Note: the PDK is modified. The flow below ran on ASAP7 with modified .lib files, in which the cells' delays, pin capacitances and power were randomly rescaled. The results are therefore not those of the original ASAP7. The other PDK files (.lef, .gds, wire RC) are unchanged.

File: config.mk
export PLATFORM = asap7
export DESIGN_NAME = branch_resolve_queue
export DESIGN_NICKNAME = d
export VERILOG_FILES = /design/src/rtl/branch_resolve_queue.sv
export SDC_FILE = /design/constraint.sdc
export NUM_CORES = 1
export LEC_CHECK = 0
export ABC_AREA = 1
export BUFFER_PORTS_ARGS = -buffer_cell BUFx2_ASAP7_75t_R
export CORE_ASPECT_RATIO = 1.25
export CORE_MARGIN = 1
export CORE_UTILIZATION = 42
export CORNER = TC
export DETAILED_ROUTE_END_ITERATION = 10
export GPL_TIMING_DRIVEN = 0
export PLACE_DENSITY = 0.62
export RECOVER_POWER = 100
export SLEW_MARGIN = 20
export SYNTH_ARGS = -nofsm -noshare
export SYNTH_HDL_FRONTEND = slang
export SYNTH_SLANG_ARGS = --single-unit
export TC_NLDM_LIB_FILES = /design/modified/asap7sc7p5t_AO_RVT_TT_nldm_211120.lib /design/modified/asap7sc7p5t_INVBUF_RVT_TT_nldm_220122.lib /design/modified/asap7sc7p5t_OA_RVT_TT_nldm_211120.lib /design/modified/asap7sc7p5t_SIMPLE_RVT_TT_nldm_211120.lib /design/modified/asap7sc7p5t_SEQ_RVT_TT_nldm_220123.lib
File: constraint.sdc
# times in ps, capacitances in fF
create_clock -name clock -period 730 [get_ports clock]
set_input_delay 146 -clock clock [delete_from_list [all_inputs] [get_ports clock]]
set_output_delay 146 -clock clock [all_outputs]
set_load 2 [all_outputs]
File: src/rtl/branch_resolve_queue.sv
// branch_resolve_queue: in-order FIFO of predicted branches, resolved against execute outcomes.
// Ports: clock/reset (async, active-high); push_* from fetch; resolve_* from execute;
// upd_* to the predictor write port; flush/redirect_pc back to fetch;
// occupancy/empty/full/err_underflow status; stat_branches/stat_mispredicts saturating counters.
module branch_resolve_queue #(
  parameter int unsigned DEPTH_LOG2 = 2,
  parameter int unsigned ADDR_WIDTH = 32,
  parameter int unsigned FALLTHRU_OFFSET = 4,
  parameter int unsigned CNT_WIDTH = 16
) (
  input  logic                  clock,
  input  logic                  reset,
  input  logic                  push_valid,
  output logic                  push_ready,
  input  logic [ADDR_WIDTH-1:0] push_pc,
  input  logic                  push_pred_taken,
  input  logic [ADDR_WIDTH-1:0] push_pred_target,
  input  logic                  resolve_valid,
  input  logic                  resolve_taken,
  input  logic [ADDR_WIDTH-1:0] resolve_target,
  output logic                  upd_valid,
  output logic [ADDR_WIDTH-1:0] upd_pc,
  output logic                  upd_taken,
  output logic                  flush,
  output logic [ADDR_WIDTH-1:0] redirect_pc,
  output logic [DEPTH_LOG2:0]   occupancy,
  output logic                  empty,
  output logic                  full,
  output logic                  err_underflow,
  output logic [CNT_WIDTH-1:0]  stat_branches,
  output logic [CNT_WIDTH-1:0]  stat_mispredicts
);
  localparam int unsigned DEPTH = 1 << DEPTH_LOG2;
  logic [ADDR_WIDTH-1:0] pc_mem [DEPTH];
  logic [ADDR_WIDTH-1:0] tgt_mem [DEPTH];
  logic [DEPTH-1:0] pt_mem;
  logic [DEPTH_LOG2-1:0] rd, wr;
  logic push_ok, res_ok, mis;
  logic [ADDR_WIDTH-1:0] head_pc;
  assign empty = occupancy == '0;
  assign full = occupancy == (DEPTH_LOG2+1)'(DEPTH);
  assign push_ready = !full;
  assign push_ok = push_valid && !full;
  assign res_ok = resolve_valid && !empty;
  assign head_pc = pc_mem[rd];
  assign mis = (pt_mem[rd] != resolve_taken) || (resolve_taken && tgt_mem[rd] != resolve_target);
  always_ff @(posedge clock)
    if (push_ok) begin
      pc_mem[wr] <= push_pc;
      tgt_mem[wr] <= push_pred_target;
      pt_mem[wr] <= push_pred_taken;
    end
  always_ff @(posedge clock or posedge reset)
    if (reset) begin
      rd <= '0;
      wr <= '0;
      occupancy <= '0;
      upd_valid <= 1'b0;
      upd_pc <= '0;
      upd_taken <= 1'b0;
      flush <= 1'b0;
      redirect_pc <= '0;
      err_underflow <= 1'b0;
      stat_branches <= '0;
      stat_mispredicts <= '0;
    end else begin
      upd_valid <= res_ok;
      flush <= res_ok && mis;
      err_underflow <= err_underflow || (resolve_valid && empty);
      if (res_ok) begin
        upd_pc <= head_pc;
        upd_taken <= resolve_taken;
        stat_branches <= &stat_branches ? stat_branches : stat_branches + 1'b1;
      end
      if (res_ok && mis) begin
        redirect_pc <= resolve_taken ? resolve_target : head_pc + ADDR_WIDTH'(FALLTHRU_OFFSET);
        stat_mispredicts <= &stat_mispredicts ? stat_mispredicts : stat_mispredicts + 1'b1;
        // Wrong-path entries (and any same-cycle push) are dropped by collapsing both pointers past the head.
        rd <= rd + 1'b1;
        wr <= rd + 1'b1;
        occupancy <= '0;
      end else begin
        if (push_ok) wr <= wr + 1'b1;
        if (res_ok) rd <= rd + 1'b1;
        occupancy <= occupancy + (DEPTH_LOG2+1)'(push_ok) - (DEPTH_LOG2+1)'(res_ok);
      end
    end
endmodule

File: asap7_excerpts/config.mk
# Some lines of asap7/config.mk
# The design's config.mk overrides what is set with ?=.
export DONT_USE_CELLS          = *x1p*_ASAP7* *xp*_ASAP7*
export DONT_USE_CELLS          += SDF* ICG*
export MIN_ROUTING_LAYER       ?= M2
export MIN_CLK_ROUTING_LAYER   ?= M4
export MAX_ROUTING_LAYER       ?= M7
File: asap7_excerpts/tech.lef
# Some lines of asap7/lef/asap7_tech_1x_201209.lef
LAYER M1
  TYPE ROUTING ;
  DIRECTION VERTICAL ;
  PITCH 0.036 ;
  WIDTH 0.018 ;
END M1
LAYER M2
  TYPE ROUTING ;
  DIRECTION HORIZONTAL ;
  WIDTH 0.018 ;
  PITCH 0.045 0.036 ;
END M2
LAYER M3
  TYPE ROUTING ;
  DIRECTION VERTICAL ;
  PITCH 0.036 ;
  WIDTH 0.018 ;
END M3
LAYER M4
  TYPE ROUTING ;
  DIRECTION HORIZONTAL ;
  PITCH 0.048 ;
  WIDTH 0.024 ;
END M4
LAYER M5
  TYPE ROUTING ;
  DIRECTION VERTICAL ;
  PITCH 0.048 ;
  WIDTH 0.024 ;
END M5
LAYER M6
  TYPE ROUTING ;
  DIRECTION HORIZONTAL ;
  PITCH 0.064 ;
  WIDTH 0.032 ;
END M6
LAYER M7
  TYPE ROUTING ;
  DIRECTION VERTICAL ;
  PITCH 0.064 ;
  WIDTH 0.032 ;
  TYPE ROUTING ;
  DIRECTION VERTICAL ;
END M7
# Some lines of asap7/lef/asap7sc7p5t_28_R_1x_220121a.lef
SITE asap7sc7p5t
  CLASS CORE ;
  SIZE 0.054 BY 0.270 ;
END asap7sc7p5t
File: asap7_excerpts/setRC.tcl
# Some lines of asap7/setRC.tcl
# Resistance in kohm and capacitance in fF, per um of wire. Final timing uses extracted values instead.
set_layer_rc -layer M2 -resistance 4.62311E-02 -capacitance 1.84542E-01
set_layer_rc -layer M3 -resistance 3.63251E-02 -capacitance 1.53955E-01
set_layer_rc -layer M4 -resistance 2.03083E-02 -capacitance 1.89434E-01
set_layer_rc -layer M5 -resistance 1.93005E-02 -capacitance 1.71593E-01
set_layer_rc -layer M6 -resistance 1.18619E-02 -capacitance 1.76146E-01
set_layer_rc -layer M7 -resistance 1.25311E-02 -capacitance 1.47030E-01
set_wire_rc -signal -resistance 3.23151E-02 -capacitance 1.73323E-01
set_wire_rc -clock -resistance 5.13971E-02 -capacitance 1.44549E-01
File: asap7_excerpts/modified/cells.lib
/* modified .lib (not the original values) */
/* An excerpt, not the whole library; the values are the modified ones that the flow read. It holds,
   for a selection of cell families, the type with the most total area after synthesis of run 1. It
   also covers part of the worst setup path after synthesis of run 1. Some of that path's arcs have
   their delay table, with only the index points near the path's slews and loads. Where several
   tables fit an arc's edges, the slowest sets its delay; tables that set no delay on this path are
   left out. The other tables are samples, cut to their first index points. All files have the units
   and conditions of the first. Everything else is left out. */
/* /design/modified/asap7sc7p5t_AO_RVT_TT_nldm_211120.lib (modified) */
library (asap7sc7p5t_AO_RVT_TT_nldm_211120) {
  delay_model : table_lookup;
  capacitive_load_unit (1,ff);
  leakage_power_unit : "1pW";
  time_unit : "1ps";
  voltage_unit : "1V";
  nom_voltage : 0.7;
  lu_table_template (delay_template_7x7_x1) {
    variable_1 : input_net_transition;
    variable_2 : total_output_net_capacitance;
  }
  power_lut_template (power_template_7x7_x1) {
    variable_1 : input_transition_time;
    variable_2 : total_output_net_capacitance;
  }
  cell (AO21x1_ASAP7_75t_R) {
    area : 0.08748;
    leakage_power () {
      value : 70.3731;
    }
    pin (Y) {
      direction : output;
      function : "(A1 * A2) + (B)";
      internal_power () {
        related_pin : "B";
        when : "(!A1 * !A2)";
        rise_power (power_template_7x7_x1) {
          index_1 ("5, 10, 20");
          index_2 ("0.72, 1.44");
          values ( \
            "0.082879, 0.0862033", \
            "0.0794678, 0.0826043", \
            "0.0761255, 0.078769" \
          );
        }
      }
    }
    pin (A1) {
      direction : input;
      capacitance : 0.489302;
    }
    pin (A2) {
      direction : input;
      capacitance : 0.501618;
    }
    pin (B) {
      direction : input;
      capacitance : 0.502249;
    }
  }
  cell (AOI22x1_ASAP7_75t_R) {
    area : 0.1458;
    pin (Y) {
      direction : output;
      function : "(!A1 * !B1) + (!A1 * !B2) + (!A2 * !B1) + (!A2 * !B2)";
      timing () {
        related_pin : "B1";
        timing_sense : negative_unate;
        timing_type : combinational;
        when : "(!A1 * A2 * B2)";
        cell_rise (delay_template_7x7_x1) {
          index_1 ("20, 40");
          index_2 ("1.44, 2.88");
          values ( \
            "19.5234, 25.144", \
            "24.1448, 30.409" \
          );
        }
      }
    }
    pin (A1) {
      direction : input;
      capacitance : 0.9427;
    }
    pin (A2) {
      direction : input;
      capacitance : 1.06081;
    }
    pin (B1) {
      direction : input;
      capacitance : 0.86016;
    }
    pin (B2) {
      direction : input;
      capacitance : 0.986788;
    }
  }
}
/* /design/modified/asap7sc7p5t_INVBUF_RVT_TT_nldm_220122.lib (modified) */
library (asap7sc7p5t_INVBUF_RVT_TT_nldm_211120) {
  lu_table_template (delay_template_7x7_x1) {
    variable_1 : input_net_transition;
    variable_2 : total_output_net_capacitance;
  }
  cell (BUFx2_ASAP7_75t_R) {
    area : 0.0729;
    leakage_power () {
      value : 95.4982;
    }
    pin (Y) {
      direction : output;
      function : "A";
    }
    pin (A) {
      direction : input;
      capacitance : 0.598392;
    }
  }
  cell (BUFx6f_ASAP7_75t_R) {
    area : 0.1458;
    pin (Y) {
      direction : output;
      function : "A";
      timing () {
        related_pin : "A";
        timing_sense : positive_unate;
        timing_type : combinational;
        cell_fall (delay_template_7x7_x1) {
          index_1 ("10, 20, 40");
          index_2 ("5.76, 11.52");
          values ( \
            "29.5056, 35.0813", \
            "34.7488, 40.3251", \
            "43.8114, 49.5815" \
          );
        }
      }
    }
    pin (A) {
      direction : input;
      capacitance : 1.34721;
    }
  }
  cell (INVx1_ASAP7_75t_R) {
    area : 0.04374;
    leakage_power () {
      value : 48.6009;
    }
    pin (Y) {
      direction : output;
      function : "!A";
    }
    pin (A) {
      direction : input;
      capacitance : 0.483544;
    }
  }
  cell (INVx4_ASAP7_75t_R) {
    area : 0.08748;
    pin (Y) {
      direction : output;
      function : "!A";
      timing () {
        related_pin : "A";
        timing_sense : negative_unate;
        timing_type : combinational;
        cell_rise (delay_template_7x7_x1) {
          index_1 ("10, 20");
          index_2 ("5.76, 11.52, 23.04");
          values ( \
            "10.7375, 16.1962, 27.1725", \
            "14.2021, 19.9144, 30.8756" \
          );
        }
      }
    }
    pin (A) {
      direction : input;
      capacitance : 1.82243;
    }
  }
}
/* /design/modified/asap7sc7p5t_OA_RVT_TT_nldm_211120.lib (modified) */
library (asap7sc7p5t_OA_RVT_TT_nldm_211120) {
  lu_table_template (delay_template_7x7_x1) {
    variable_1 : input_net_transition;
    variable_2 : total_output_net_capacitance;
  }
  cell (OAI21x1_ASAP7_75t_R) {
    area : 0.11664;
    leakage_power () {
      value : 165.3;
    }
    pin (Y) {
      direction : output;
      function : "(!A1 * !A2) + (!B)";
      timing () {
        related_pin : "A1";
        timing_sense : negative_unate;
        timing_type : combinational;
        cell_rise (delay_template_7x7_x1) {
          index_1 ("5, 10");
          index_2 ("0.72, 1.44, 2.88");
          values ( \
            "14.1543, 18.0585, 25.807", \
            "16.2326, 20.176, 27.9733" \
          );
        }
      }
    }
    pin (A1) {
      direction : input;
      capacitance : 1.14577;
    }
    pin (A2) {
      direction : input;
      capacitance : 0.981072;
    }
    pin (B) {
      direction : input;
      capacitance : 1.28821;
    }
  }
}
/* /design/modified/asap7sc7p5t_SIMPLE_RVT_TT_nldm_211120.lib (modified) */
library (asap7sc7p5t_SIMPLE_RVT_TT_nldm_211120) {
  lu_table_template (delay_template_7x7_x1) {
    variable_1 : input_net_transition;
    variable_2 : total_output_net_capacitance;
  }
  power_lut_template (power_template_7x7_x1) {
    variable_1 : input_transition_time;
    variable_2 : total_output_net_capacitance;
  }
  cell (AND2x2_ASAP7_75t_R) {
    area : 0.08748;
    leakage_power () {
      value : 92.8673;
    }
    pin (Y) {
      direction : output;
      function : "(A * B)";
      timing () {
        related_pin : "A";
        timing_sense : positive_unate;
        timing_type : combinational;
        cell_fall (delay_template_7x7_x1) {
          index_1 ("40, 80");
          index_2 ("1.44, 2.88, 5.76");
          values ( \
            "35.5868, 39.1405, 45.0556", \
            "46.6307, 50.4465, 56.6523" \
          );
        }
      }
    }
    pin (A) {
      direction : input;
      capacitance : 0.492993;
    }
    pin (B) {
      direction : input;
      capacitance : 0.536848;
    }
  }
  cell (FAx1_ASAP7_75t_R) {
    area : 0.20412;
    leakage_power () {
      value : 173.995;
    }
    pin (CON) {
      direction : output;
      function : "(!A * !B) + (!A * !CI) + (!B * !CI)";
      timing () {
        related_pin : "A";
        timing_sense : negative_unate;
        timing_type : combinational;
        cell_rise (delay_template_7x7_x1) {
          index_1 ("5, 10");
          index_2 ("0.72, 1.44, 2.88");
          values ( \
            "22.1494, 28.6468, 41.5707", \
            "23.9944, 30.5538, 43.4618" \
          );
        }
      }
    }
    pin (SN) {
      direction : output;
      function : "(A * B * !CI) + (A * !B * CI) + (!A * B * CI) + (!A * !B * !CI)";
    }
    pin (A) {
      direction : input;
      capacitance : 1.60772;
    }
    pin (B) {
      direction : input;
      capacitance : 1.7571;
    }
    pin (CI) {
      direction : input;
      capacitance : 1.31512;
    }
  }
  cell (NAND2x1_ASAP7_75t_R) {
    area : 0.08748;
    leakage_power () {
      value : 60.2154;
    }
    pin (Y) {
      direction : output;
      function : "(!A) + (!B)";
    }
    pin (A) {
      direction : input;
      capacitance : 0.762441;
    }
    pin (B) {
      direction : input;
      capacitance : 0.762555;
    }
  }
  cell (NAND3x2_ASAP7_75t_R) {
    area : 0.2916;
    pin (Y) {
      direction : output;
      function : "(!A) + (!B) + (!C)";
      timing () {
        related_pin : "A";
        timing_sense : negative_unate;
        timing_type : combinational;
        cell_rise (delay_template_7x7_x1) {
          index_1 ("20, 40, 80");
          index_2 ("5.76, 11.52");
          values ( \
            "29.8845, 44.3746", \
            "38.5633, 52.942", \
            "52.3098, 70.6679" \
          );
        }
      }
    }
    pin (A) {
      direction : input;
      capacitance : 2.03576;
    }
    pin (B) {
      direction : input;
      capacitance : 1.98996;
    }
    pin (C) {
      direction : input;
      capacitance : 1.8362;
    }
  }
  cell (NOR2x1_ASAP7_75t_R) {
    area : 0.08748;
    leakage_power () {
      value : 77.139;
    }
    pin (Y) {
      direction : output;
      function : "(!A * !B)";
      internal_power () {
        related_pin : "B";
        rise_power (power_template_7x7_x1) {
          index_1 ("5, 10, 20");
          index_2 ("0.72, 1.44, 2.88");
          values ( \
            "0.118602, 0.120927, 0.122597", \
            "0.114842, 0.118419, 0.119411", \
            "0.11226, 0.114166, 0.116283" \
          );
        }
      }
    }
    pin (A) {
      direction : input;
      capacitance : 1.04141;
    }
    pin (B) {
      direction : input;
      capacitance : 1.05787;
    }
  }
  cell (NOR2x2_ASAP7_75t_R) {
    area : 0.1458;
    pin (Y) {
      direction : output;
      function : "(!A * !B)";
      timing () {
        related_pin : "B";
        timing_sense : negative_unate;
        timing_type : combinational;
        cell_fall (delay_template_7x7_x1) {
          index_1 ("20, 40, 80");
          index_2 ("2.88, 5.76");
          values ( \
            "16.1406, 21.6179", \
            "21.3208, 28.4502", \
            "28.2358, 38.1065" \
          );
        }
      }
    }
    pin (A) {
      direction : input;
      capacitance : 2.00802;
    }
    pin (B) {
      direction : input;
      capacitance : 2.13286;
    }
  }
  cell (OR2x2_ASAP7_75t_R) {
    area : 0.08748;
    leakage_power () {
      value : 100.625;
    }
    pin (Y) {
      direction : output;
      function : "(A) + (B)";
      timing () {
        related_pin : "A";
        timing_sense : positive_unate;
        timing_type : combinational;
        cell_rise (delay_template_7x7_x1) {
          index_1 ("5, 10");
          index_2 ("1.44, 2.88");
          values ( \
            "29.9042, 35.357", \
            "32.7555, 38.2341" \
          );
        }
      }
    }
    pin (A) {
      direction : input;
      capacitance : 0.476314;
    }
    pin (B) {
      direction : input;
      capacitance : 0.489518;
    }
  }
  cell (TIEHIx1_ASAP7_75t_R) {
    area : 0.04374;
    leakage_power () {
      value : 0.824223;
    }
    pin (H) {
      direction : output;
      function : "1";
    }
  }
  cell (XOR2x2_ASAP7_75t_R) {
    area : 0.16038;
    leakage_power () {
      value : 196.222;
    }
    pin (Y) {
      direction : output;
      function : "(A * !B) + (!A * B)";
      timing () {
        related_pin : "A";
        timing_sense : negative_unate;
        timing_type : combinational;
        when : "B";
        cell_rise (delay_template_7x7_x1) {
          index_1 ("20, 40, 80");
          index_2 ("1.44, 2.88");
          values ( \
            "47.7998, 52.6557", \
            "54.4838, 59.3882", \
            "64.1347, 69.0135" \
          );
        }
      }
    }
    pin (A) {
      direction : input;
      capacitance : 1.02213;
    }
    pin (B) {
      direction : input;
      capacitance : 1.07895;
    }
  }
}
/* /design/modified/asap7sc7p5t_SEQ_RVT_TT_nldm_220123.lib (modified) */
library (asap7sc7p5t_SEQ_RVT_TT_nldm_220123) {
  lu_table_template (delay_template_7x7) {
    variable_1 : input_net_transition;
    variable_2 : total_output_net_capacitance;
  }
  power_lut_template (passive_power_template_7x1) {
    variable_1 : input_transition_time;
  }
  cell (DFFASRHQNx1_ASAP7_75t_R) {
    area : 0.37908;
    pin (QN) {
      direction : output;
      function : "IQN";
      timing () {
        related_pin : "CLK";
        timing_sense : non_unate;
        timing_type : rising_edge;
        cell_fall (delay_template_7x7) {
          index_1 ("5, 10, 20");
          index_2 ("0.72, 1.44, 2.88");
          values ( \
            "64.349, 71.5036, 82.6758", \
            "66.4542, 73.6252, 84.8028", \
            "70.5838, 77.7568, 88.9366" \
          );
        }
      }
    }
    pin (CLK) {
      direction : input;
      capacitance : 0.518447;
    }
    pin (D) {
      direction : input;
      capacitance : 0.62908;
    }
    pin (RESETN) {
      direction : input;
      capacitance : 0.828565;
    }
    pin (SETN) {
      direction : input;
      capacitance : 1.20898;
    }
    ff (IQN,IQNN) {
      clear : "!SETN";
      clocked_on : "CLK";
      next_state : "!D";
      preset : "!RESETN";
    }
  }
  cell (DFFHQNx1_ASAP7_75t_R) {
    area : 0.2916;
    leakage_power () {
      value : 160.816;
    }
    pin (QN) {
      direction : output;
      function : "IQN";
    }
    pin (CLK) {
      direction : input;
      capacitance : 0.531704;
      internal_power () {
        when : "(!D * !QN)";
        fall_power (passive_power_template_7x1) {
          index_1 ("5, 10, 20");
          values ( \
            "0.482023, 0.47914, 0.474185" \
          );
        }
      }
    }
    pin (D) {
      direction : input;
      capacitance : 0.625881;
    }
    ff (IQN,IQNN) {
      clocked_on : "CLK";
      next_state : "!D";
    }
  }
}
Results with the modified .lib:
The excerpt's cells in the synthesized netlist of run 1.
Cells by type: DFFHQNx1 (number 260, area of all instances 75.816 µm²); NOR2x1 (number 472, area of all instances 41.291 µm²); DFFASRHQNx1 (number 107, area of all instances 40.562 µm²); AO21x1 (number 343, area of all instances 30.006 µm²); NAND2x1 (number 272, area of all instances 23.795 µm²); INVx1 (number 317, area of all instances 13.866 µm²); BUFx2 (number 86, area of all instances 6.269 µm²); XOR2x2 (number 34, area of all instances 5.453 µm²); OAI21x1 (number 41, area of all instances 4.782 µm²); AOI22x1 (number 25, area of all instances 3.645 µm²); AND2x2 (number 31, area of all instances 2.712 µm²); BUFx6f (number 13, area of all instances 1.895 µm²); NAND3x2 (number 3, area of all instances 0.875 µm²); NOR2x2 (number 3, area of all instances 0.437 µm²); OR2x2 (number 4, area of all instances 0.350 µm²); FAx1 (number 1, area of all instances 0.204 µm²); INVx4 (number 2, area of all instances 0.175 µm²); TIEHIx1 (number 1, area of all instances 0.044 µm²); other types (18) (number 368, area of all instances 45.548 µm²); all cells (number 2383, area of all instances 297.724 µm²).

Slew, load and delay along the worst setup path after synthesis of run 1. Ideal clock, no wire load.

Kind: flip-flop to flip-flop. Clock arrival at the launching flip-flop: 0.0 ps.

Arc by arc: DFFASRHQNx1 (pins CLK->QN, edges rise->fall, input transition 0.0 ps, output load 1.35 fF, cell delay 68.5 ps); BUFx6f (pins A->Y, edges fall->fall, input transition 33.1 ps, output load 6.24 fF, cell delay 41.2 ps); INVx4 (pins A->Y, edges fall->rise, input transition 18.5 ps, output load 8.32 fF, cell delay 16.2 ps); BUFx3 (pins A->Y, edges rise->rise, input transition 21.1 ps, output load 8.70 fF, cell delay 46.2 ps); BUFx3 (pins A->Y, edges rise->rise, input transition 43.7 ps, output load 8.10 fF, cell delay 53.6 ps); AOI21x1 (pins A2->Y, edges rise->fall, input transition 42.0 ps, output load 1.62 fF, cell delay 17.7 ps); AOI22x1 (pins B1->Y, edges fall->rise, input transition 22.9 ps, output load 2.33 fF, cell delay 23.7 ps); AOI211x1 (pins B->Y, edges rise->fall, input transition 31.7 ps, output load 2.37 fF, cell delay 22.7 ps); AND2x2 (pins A->Y, edges fall->fall, input transition 44.1 ps, output load 4.05 fF, cell delay 42.7 ps); NAND3x2 (pins A->Y, edges fall->rise, input transition 21.3 ps, output load 8.90 fF, cell delay 38.3 ps); NOR2x2 (pins B->Y, edges rise->fall, input transition 65.1 ps, output load 3.04 fF, cell delay 26.2 ps); XOR2x2 (pins A->Y, edges fall->rise, input transition 28.1 ps, output load 0.85 fF, cell delay 48.5 ps); AOI21x1 (pins A2->Y, edges rise->fall, input transition 13.5 ps, output load 0.85 fF, cell delay 10.1 ps); AOI21x1 (pins A2->Y, edges fall->rise, input transition 19.4 ps, output load 0.63 fF, cell delay 13.6 ps).

Data arrival time: 469.0 ps. Data required time: 700.3 ps. Setup slack: 231.2 ps.

Results with the modified .lib:
==> qor.csv, run 1 <==
metric;value;unit
status;finished, final reports clean;
top cell type's share of synthesized area;0.255;
Yosys warnings;1;
Worst VDD drop;2.43;mV
Worst Skew;15.0;ps
hold crit path type;in2reg;
Area Overhead vs Synth;11.3;%
final net count;2823;
Cells after DPL;2915;
leading post-synthesis cells by cell area;DFFHQNx1 (25%), NOR2x1 (14%), DFFASRHQNx1 (14%);
Port Buffer Count;206;
first-pass GRT wire length;11800;um
final hold viol count;0;
routed len/inst;2.79;um
post-route cell area;332;um2
final setup TNS;0;ps
GR Util M3;0.248;
Slew HR;0.00482;
Resize count post-CTS;0;
Mean Syn Cell Area;0.125;um2
Die ar.;820;um2
total core area;699;um2
Clk pin slew, worst setup/hold paths;29;ps
via count;21700;
Post-synth top flop;DFFHQNx1;
final non-filler cell total;2951;
Cell variety after synth;36;
sequential fraction of the synthesis area;0.391;
clock buffer depth;3;
DR vias/cell;7.35;
Critical Path RT;847;ps
critical path peak fanout;10;
Final Max Slew Viols;0;
Worst Path Class, Setup;reg2reg;
CP delay by family, top;buffers and inverters;
clk sink count;367;
total grt overflow;0;
DR DRC count;0;
Finish-stage setup viols;0;
area leader, netlist;DFFHQNx1;
Worst path slowest cell;BUFx2;
max-cap violations;0;
Initial DRT Pass Iterations;5;
period utilization;0.880;
die height;31.8;um
CTS Buf Count;20;
synthesized flop and latch total;367;
pin slew with the least headroom to its limit;318;ps
initial core utilization;0.426;
Slowest Stage Delay on Critical Path;82;ps
area post-placement;325;um2
Setup Buffers After CTS;0;
Post-Syn Instances;2383;
GR Util M4;0.0231;
RSZ-0062 raised after global routing;no;
Most Used Layer, Global Route;M2;
Boundary Pins;208;
Die Span X;25.8;um
layout cell share with drive strength beyond 1;0.174;
largest net degree at the start of global routing;43;
htree depth;1;
netlist area before placement;298;um2
most frequent CP cell;AOI21x1;
Pwr per Cell Area;10400;mW/mm2
post-layout minimum cycle time;642;ps
CP Cell Sequence;BUFx2 > INVx4 > BUFx2 > AOI21x1 > NAND2x1 > AND2x2 > AOI21x1 > NAND2x1 > NOR2x1 > NAND2x1 > NOR3x1 > AOI21x1 > BUFx6f > BUFx2 > NOR2x1 > AOI21x1;
GRT Total Usage;0.118;
Antenna Nets Post-Route;0;
number of global-route vias before repair;19100;
FFs w/ async S/R, synth;0.292;
Skew-Pair Late Insertion Delay;150;ps
CTS root buf;BUFx8;
ant diodes;0;
DRT iter0 DRCs;346;
f_max;1560;MHz
CP arrival;759;ps
crit path capture type;flop;
CP Launch Type;flop;
post-DP HPWL;6200;um
Detailed Route WL;8230;um
M2 usage;0.279;
Cell Rows;109;
CTS tree;built;
LEAKAGE;171;nW
Final GP Congestion;0.598;
buffers and inverters on the worst path;5;
==> timing repair <==
action / CTS / global route
endpoints found under the hold margin: 0 / 2
hold buffers: 0 / 1
setup endpoints to repair: 0 / 0
==> logic make-up (layout without fill, tap and decap cells) <==
family          Yosys count  after routing  synth area share
simple gates            863            863             0.267
compound gates          660            660             0.229
buf+inv                 455            699            0.0928
flops                   367            367             0.391
fa+ha+maj                 1              1          0.000686
xor+xnor                 36             36            0.0194
other cells               1            107          0.000147
==> layer usage <==
layer | share of wire | vias up | wire (um)
M1 | - | 8037 | -
M2 | 0.38 | 12100 | 3130
M3 | 0.50 | 1348 | 4080
M4 | 0.096 | 169 | 791
M5 | 0.026 | 5 | 210
M6 | 0.00012 | 4 | 1
M7 | 0.0017 | - | 14
==> path summary, 6_finish.rpt <==
| path | start | end | slack, ps | depth (start not counted) |
|---|---|---|---|---|
| worst max register to register | rd[1]$_DFFE_PP0P_ | redirect_pc[18]$_DFFE_PP0P_ | 88 | 16 |
| worst min-delay path | resolve_valid | err_underflow$_DFF_PP0_ | 16 | 3 |
| min in group asynchronous | reset | stat_mispredicts[0]$_DFFE_PP0P_ | 73 | 3 |
| max in group asynchronous | reset | upd_pc[2]$_DFFE_PP0P_ | 195 | 5 |
| worst max-delay path | rd[1]$_DFFE_PP0P_ | redirect_pc[18]$_DFFE_PP0P_ | 88 | 16 |
| worst min register to register | stat_branches[12]$_DFFE_PP0P_ | stat_branches[12]$_DFFE_PP0P_ | 68 | 1 |
==> tightest hold or removal path: stages <==
cell and delay (ps):
BUFx2 24, AOI21x1 10, INVx1 7
==> flip-flops by register name, summed over array words and instances (netlist names) <==
signal            cells
stat_branches        16
upd_pc               32
redirect_pc          32
tgt_mem             128
upd_taken             1
stat_mispredicts     16
pc_mem              128
rd                    2
flush                 1
err_underflow         1
occupancy             3
wr                    2
upd_valid             1
pt_mem                4
==> per-stage QoR <==
step	setup WS, ps	hold slack (ps)	total power, mW	util
final	87.9	16.5	3.46	0.474
after global routing	66.4	11.1	3.59	0.474
after CTS	147	3.29	3.47	0.476
after detailed placement	149	69.2	3.06	0.464
after global placement	150	68.1	3.04	0.463
after floorplan	231	65.4	2.66	-
==> report_power, final <==
group	total [mW]	switching, mW	internal [mW]
sequential	1.15	0.230	0.923
combinational	1.89	1.22	0.668
clock	0.415	0.232	0.183
total	3.46	1.68	1.77
==> cell usage in the layout, fill, tap and decap left out, drive strengths merged, types with 6 or more instances in the layout <==
cell / synthesis / final
OA21: 6 / 6
DFFHQN: 260 / 260
AOI22: 25 / 25
AO21: 344 / 344
BUF: 135 / 370
XOR2: 34 / 34
AND2: 31 / 31
NOR3: 11 / 11
NAND3: 26 / 26
AND3: 30 / 30
NAND2: 283 / 283
NOR2: 475 / 475
DFFASRHQN: 107 / 107
INV: 320 / 327
TIEHI: 1 / 107
AOI21: 233 / 233
OAI21: 41 / 41
==> cell type report <==
class                   count  area (um2)
plain buffers             135        12.6
tie cells                 107        4.68
well taps                 218        6.36
clock buffers              26        7.36
repair buffers            209        15.2
multi-input cells        1560         154
clock inverters             9        1.15
flip-flops and latches    367         116
inverters                 320        14.1
fillers                  3678         368
==> cell usage after synthesis (3+ instances only) <==
cell and n:
AOI21x1 233, XOR2x2 34, INVx1 317, DFFHQNx1 260, BUFx12f 12, OA21x2 6
NOR3x1 10, AND3x1 30, NAND2x2 11, OR2x2 4, AND4x1 3, DFFASRHQNx1 107
AOI211x1 4, AND2x2 31, NOR2x1 472, BUFx3 20, NAND3x1 23, BUFx4f 4
NAND2x1 272, BUFx2 86, OAI21x1 41, NAND3x2 3, AO22x1 3, AOI22x1 25
NOR2x2 3, AO21x1 343, BUFx6f 13
Note: power is estimated with default switching activity, not from simulation.
==> run 2: changes to the inputs <==
ABC_AREA = 0   (was 1)
Results with the modified .lib:
==> qor.csv, run 2 <==
metric;value;unit;change
leading cell type in the layout, fill and taps excluded;AO21x1;;
critical path peak fanout;10;;unchanged
Synth top cells by count;AO21x1 (369), NOR2x1 (272), DFFHQNx1 (260);;
post-layout minimum cycle time;720;ps;+77.6 ps
Largest regs;pc_mem: 128 flops, tgt_mem: 128 flops;;
Cell Rows;102;;-6.4%
netlist area before placement;259;um2;-13%
routed len/inst;2.83;um;+1.5%
DR DRC count;0;;unchanged
clk sink count;367;;unchanged
wire length on M2;2640;um;-16%
FFs w/ async S/R, synth;0.292;;unchanged
final net count;2396;;-15%
Final Max Slew Viols;41;;+41
Mean Syn Cell Area;0.132;um2;+6.0%
Yosys warnings;1;;unchanged
CP arrival;836;ps;+77 ps
flop2flop setup slack;10;ps;-78 ps
Skew-Pair Late Insertion Delay;150;ps;about the same
DRT iter0 DRCs;327;;-5.5%
most frequent cells in the layout;AO21x1 (369), BUFx2 (307), NOR2x1 (272);;
Post-synth top flop;DFFHQNx1;;
Initial DRT Pass Iterations;4;;-1
Hold WS;23.1;ps;+6.60 ps
LEAKAGE;167;nW;-2.4%
failing checks;slew limit;;
crit path capture type;flop;;
Worst Skew;15.6;ps;+0.596 ps
DP Worst Slack;-10.3;ps;-159 ps
DR WL M3;3370;um;-17%
RSZ-0062 raised after global routing;no;;
via count;18900;;-13%
GRT Total Usage;0.116;;-0.00180
leading post-synthesis cells by cell area;DFFHQNx1 (29%), DFFASRHQNx1 (16%), AO21x1 (12%);;
area leader, netlist;DFFHQNx1;;
CTS root buf;BUFx8;;
FF+latch area;116;um2;unchanged
Area Overhead vs Synth;13.5;%;
post-DP HPWL;5410;um;-13%
Die ar.;721;um2;-12%
Final GP Congestion;0.596;;-0.43%
synthesized flop and latch total;367;;unchanged
Post-CTS Hold Buffers;0;;unchanged
Port Buffer Count;206;;unchanged
status;finished with violations;;
Slew HR;-0.0925;;-0.0973
Antenna Nets Post-Route;0;;unchanged
reg2reg start;rd[0]$_DFFE_PP0P_;;
fill count;3209;;-13%
M4 WL post-DR;716;um;-9.5%
first-pass GRT wire length;10300;um;-12%
layout cell share with drive strength beyond 1;0.305;;+0.131
top-count cell post-synth;AO21x1;;
final setup TNS;0;ps;unchanged
crit path from;rd[0]$_DFFE_PP0P_;;
total grt overflow;0;;unchanged
DR vias/cell;7.52;;+2.3%
die height;29.8;um;-6.3%
Detailed Route WL;7110;um;-14%
Setup WS post-layout;10.3;ps;-77.6 ps
Worst Path Class, Setup;reg2reg;;
max-cap violations;0;;unchanged
CTS Buf Count;20;;unchanged
period utilization;0.986;;+0.106
total core area;610;um2;-13%
CP Launch Type;flop;;
clock buffer depth;3;;unchanged
Die Span X;24.2;um;-6.2%
sequential fraction of the synthesis area;0.449;;+0.0584
f_max;1390;MHz;-11%
Finish-stage setup viols;0;;unchanged
top cell type's share of synthesized area;0.293;;+0.0380
largest net degree at the start of global routing;41;;-4.7%
Post-Syn Instances;1956;;-18%
Worst R2R End;redirect_pc[24]$_DFFE_PP0P_;;
Cell variety after synth;39;;+8.3%
hold crit path type;in2reg;;
Boundary Pins;208;;unchanged
path depth of the worst reg2reg path;14;;-2
Worst VDD drop;3.31;mV;+37%
pin slew with the least headroom to its limit;350;ps;+31.1 ps
htree depth;1;;unchanged
final hold viol count;0;;unchanged
Final Util;0.482;;+0.00791
ant diodes;0;;unchanged
Pwr per Cell Area;10600;mW/mm2;+1.8%
area occupied by multi-input gates;124;um2;-19%
number of global-route vias before repair;17100;;-10%
CTS tree;built;;
Critical Path RT;847;ps;about the same
Clk pin slew, worst setup/hold paths;33;ps;+4 ps
CP endpoint;redirect_pc[24]$_DFFE_PP0P_;;
initial core utilization;0.425;;-0.000952
==> run 2: changes by cell type after synthesis, moves of 20 or more <==
cell and change:
NOR2x1 -200, OA211x2 +88, OA21x2 +55, NAND3x1 -20
OR2x2 +48, OR3x1 +34, NAND2x1 -175, BUFx2 +27
INVx1 -123, AND2x2 +21, AOI22x1 -25, AOI21x1 -211
XNOR2x2 +47, AO21x1 +26
==> run 2: cell type report <==
| type | count | area share |
|---|---|---|
| clock inverter | 13 | 0.00625 |
| sequential | 367 | 0.396 |
| multi-input combinational | 1260 | 0.422 |
| buffer | 132 | 0.0364 |
| timing repair buffer | 209 | 0.0519 |
| inverter | 196 | 0.0293 |
| tie | 107 | 0.0159 |
| tap | 204 | 0.0202 |
| clock buffer | 23 | 0.0222 |
==> run 2: worst min path at each step <==
stage	start	end	slack, ps	cells past startpoint
floorplan	redirect_pc[10]$_DFFE_PP0P_	redirect_pc[10]$_DFFE_PP0P_	65	1
CTS	reset	stat_mispredicts[9]$_DFFE_PP0P_	12	2
detailed placement	redirect_pc[29]$_DFFE_PP0P_	redirect_pc[29]$_DFFE_PP0P_	70	1
finish	push_pc[9]	pc_mem[2][9]$_DFFE_PP_	23	2
global route	push_pred_target[9]	tgt_mem[1][9]$_DFFE_PP_	17	2
global placement	redirect_pc[29]$_DFFE_PP0P_	redirect_pc[29]$_DFFE_PP0P_	68	1
==> run 2: logic make-up (layout without fill, tap and decap cells) <==
group                      Yosys count  after routing  share of synthesized area
and+or+nand+nor                    573            573                      0.198
buffers and inverters              328            573                     0.0720
AOI/OAI and AO/OA                  620            620                      0.238
DFF                                367            367                      0.449
adders and majority gates            1              1                   0.000788
xor gates and xnor gates            66             66                     0.0409
other                                1            107                   0.000169
==> run 2: power by group <==
group	total [mW]	leakage [nW]	switching [mW]	internal, mW
clock	0.397	8.52	0.233	0.164
combinational	1.61	104	0.931	0.678
sequential	1.11	55.2	0.192	0.922
total	3.12	167	1.36	1.76
==> run 2: critical path, cell delays in order (launching register included) <==
cell and delay (ps):
DFFASRHQNx1 81, BUFx6f 44, BUFx6f 41, BUFx3 51, BUFx4f 56, NAND2x1 22
OA211x2 40, AO21x1 45, AND4x1 47, AND4x1 46, BUFx3 51, AND4x1 43
XNOR2x2 47, OA211x2 44, AOI21x1 14
==> run 2: routing by layer <==
layer | vias up | part of all wire | global-route usage
M3 | 1192 | 0.47 | 0.234
M4 | 177 | 0.10 | 0.0278
M7 | - | 0 | 0
M1 | 7014 | - | -
M2 | 10500 | 0.37 | 0.266
M6 | 0 | 0.0013 | 0
M5 | 4 | 0.053 | 0.0403
==> run 2: what timing repair did <==
item / 4_1_cts / 5_1_grt
cloned: 0 / 0
endpoints found under the setup margin: 6 / 32
setup buffers: 0 / 1
gates resized for setup: 4 / 26
hold endpoints to repair: 0 / 0
pin swaps: 0 / 1
==> run 2: stage by stage <==
| stage | cells | instance area, um2 | power (mW) |
|---|---|---|---|
| floorplan | 2062 | 264 | 2.36 |
| detailed placement | 2474 | 285 | 2.72 |
| CTS | 2510 | 294 | 3.11 |
| global placement | 2472 | 285 | 2.71 |
| global route | 2511 | 294 | 3.23 |
| finish | 2511 | 294 | 3.12 |
==> run 3: changes to the inputs <==
GPL_TIMING_DRIVEN = unset   (was 0)
REMOVE_ABC_BUFFERS = 1   (was unset)
Results with the modified .lib:
==> qor.csv, run 3 (synthesis gave the netlist of run 2 again) <==
metric;value;unit;change
Skew-Pair Late Insertion Delay;151;ps;about the same
area post-placement;281;um2;-1.5%
Worst Path Class, Setup;reg2reg;;
GRT Total Usage;0.0979;;-0.0183
routed len/inst;2.50;um;-12%
first-pass GRT wire length;9020;um;-13%
status;finished with violations;;
hold crit path type;in2reg;;
CP arrival;841;ps;+5 ps
Worst R2R End;stat_mispredicts[1]$_DFFE_PP0P_;;
CTS Buf Count;20;;unchanged
Slew HR;-0.962;;-0.870
CP Cell Sequence;BUFx6f > BUFx6f > AND2x2 > AO21x1 > OA22x2 > OR5x1 > OR4x1 > OR4x1 > OAI21x1 > BUFx6f > BUFx12 > OR3x1 > XNOR2x2;;
Slowest Stage Delay on Critical Path;94;ps;+12 ps
Cells after DPL;2385;;-3.6%
final non-filler cell total;2433;;-3.1%
CTS root buf;BUFx8;;
post-DP HPWL;4250;um;-21%
most frequent cells in the layout;AO21x1 (369), NOR2x1 (272), DFFHQNx1 (260);;
CP Launch Type;flop;;
DR vias/cell;7.30;;-3.0%
Detailed Route WL;6090;um;-14%
final hold viol count;0;;unchanged
Final GP Congestion;0.560;;-5.9%
M4 WL post-DR;545;um;-24%
buffers and inverters on the worst path;4;;-1
LEAKAGE;164;nW;-1.9%
Antenna Nets Post-Route;0;;unchanged
Worst Skew;17.8;ps;+2.18 ps
failing checks;capacitance limit, slew limit;;
total grt overflow;0;;unchanged
die height;29.8;um;unchanged
Finish-stage setup viols;0;;unchanged
Die Span X;24.2;um;unchanged
DR WL M3;2970;um;-12%
Boundary Pins;208;;unchanged
leading cell type in the layout, fill and taps excluded;AO21x1;;
crit path capture type;flop;;
Cell Rows;102;;unchanged
Worst path slowest cell;DFFASRHQNx1;;
path depth of the worst reg2reg path;13;;-1
most frequent CP cell;BUFx6f;;
DP Worst Slack;5.44;ps;+15.8 ps
layout cell share with drive strength beyond 1;0.282;;-0.0234
Worst VDD drop;3.03;mV;-8.4%
htree depth;1;;unchanged
Hold Startpoint;push_pc[28];;
Clk pin slew, worst setup/hold paths;35;ps;+2 ps
Initial DRT Pass Iterations;4;;unchanged
reg2reg start;rd[0]$_DFFE_PP0P_;;
post-layout minimum cycle time;720;ps;+0.487 ps
clk sink count;367;;unchanged
post-route cell area;289;um2;-1.6%
DR DRC count;0;;unchanged
Setup WS post-layout;9.79;ps;-0.487 ps
period utilization;0.987;;about the same
Critical Path RT;851;ps;+4 ps
via count;17800;;-6.0%
DRT iter0 DRCs;349;;+6.7%
max-cap violations;1;;+1
final net count;2318;;-3.3%
total core area;610;um2;unchanged
f_max;1390;MHz;about the same
Power, Total;3.05;mW;-2.3%
CP endpoint;stat_mispredicts[1]$_DFFE_PP0P_;;
Port Buffer Count;207;;+0.49%
Crit path depth;13;;-1
Die ar.;721;um2;unchanged
CP delay by family, top;simple AND/OR/NAND/NOR gates;;
crit path from;rd[0]$_DFFE_PP0P_;;
final setup TNS;0;ps;unchanged
ant diodes;0;;unchanged
flop2flop setup slack;10;ps;about the same
Final Util;0.474;;-0.00779
pin slew with the least headroom to its limit;628;ps;+278 ps
Hold WS;23.0;ps;-0.110 ps
number of global-route vias before repair;16100;;-6.3%
Largest regs;pc_mem: 128 flops, tgt_mem: 128 flops;;
largest net degree at the start of global routing;131;;+220%
Pwr per Cell Area;10500;mW/mm2;-0.70%
critical path peak fanout;32;;+22
wire length on M2;2440;um;-7.7%
Area Overhead vs Synth;11.6;%;
Final Max Slew Viols;520;;+1200%
initial core utilization;0.425;;unchanged
clock buffer depth;3;;unchanged
CTS tree;built;;
-- run 3: cell types whose count changed in the layout (fill, tap and decap cells not counted), sizes merged --
cell	previous run	this run
BUF	364	285
INV	206	209
CKINVDC	3	1
-- run 3: final cells by class --
type                       instances  area, um2
inverter                         196       8.66
tap                              204       5.95
clock inverter                    13       1.34
sequential                       367        116
fill                            3101        321
clock buffer                      23       7.06
tie                              107       4.68
multi-input combinational       1260        124
timing repair inverter             1     0.0583
timing repair buffer             262       21.1
-- run 3: routing by layer --
layer  share of wire  vias to the layer above  track usage
M1                 -                     6858            -
M2              0.40                     9837        0.233
M3              0.49                      931        0.201
M4             0.089                      126       0.0245
M5             0.023                        0       0.0174
M6                 0                        0            0
M7                 0                        -            0
-- run 3: timing repair --
item / CTS / global route
endpoints found under the hold margin: 0 / 1
setup endpoints to repair: 3 / 34
hold buffers: 0 / 1
cloned: 0 / 6
pin swaps: 0 / 3
setup buffers: 0 / 5
gates resized for setup: 3 / 16
-- run 3: report_power, final --
group | switching, mW | internal (mW) | total (mW)
sequential | 0.195 | 0.922 | 1.12
clock | 0.231 | 0.179 | 0.410
combinational | 0.843 | 0.679 | 1.52
total | 1.27 | 1.78 | 3.05
-- run 3: worst min-delay path by stage --
stage | to | slack (ps) | cells after the start
floorplan | redirect_pc[10]$_DFFE_PP0P_ | 65 | 1
global placement | redirect_pc[21]$_DFFE_PP0P_ | 68 | 1
detailed placement | redirect_pc[20]$_DFFE_PP0P_ | 68 | 1
CTS | stat_branches[14]$_DFFE_PP0P_ | 1 | 2
global route | pc_mem[2][0]$_DFFE_PP_ | 17 | 2
finish | pc_mem[2][28]$_DFFE_PP_ | 23 | 2
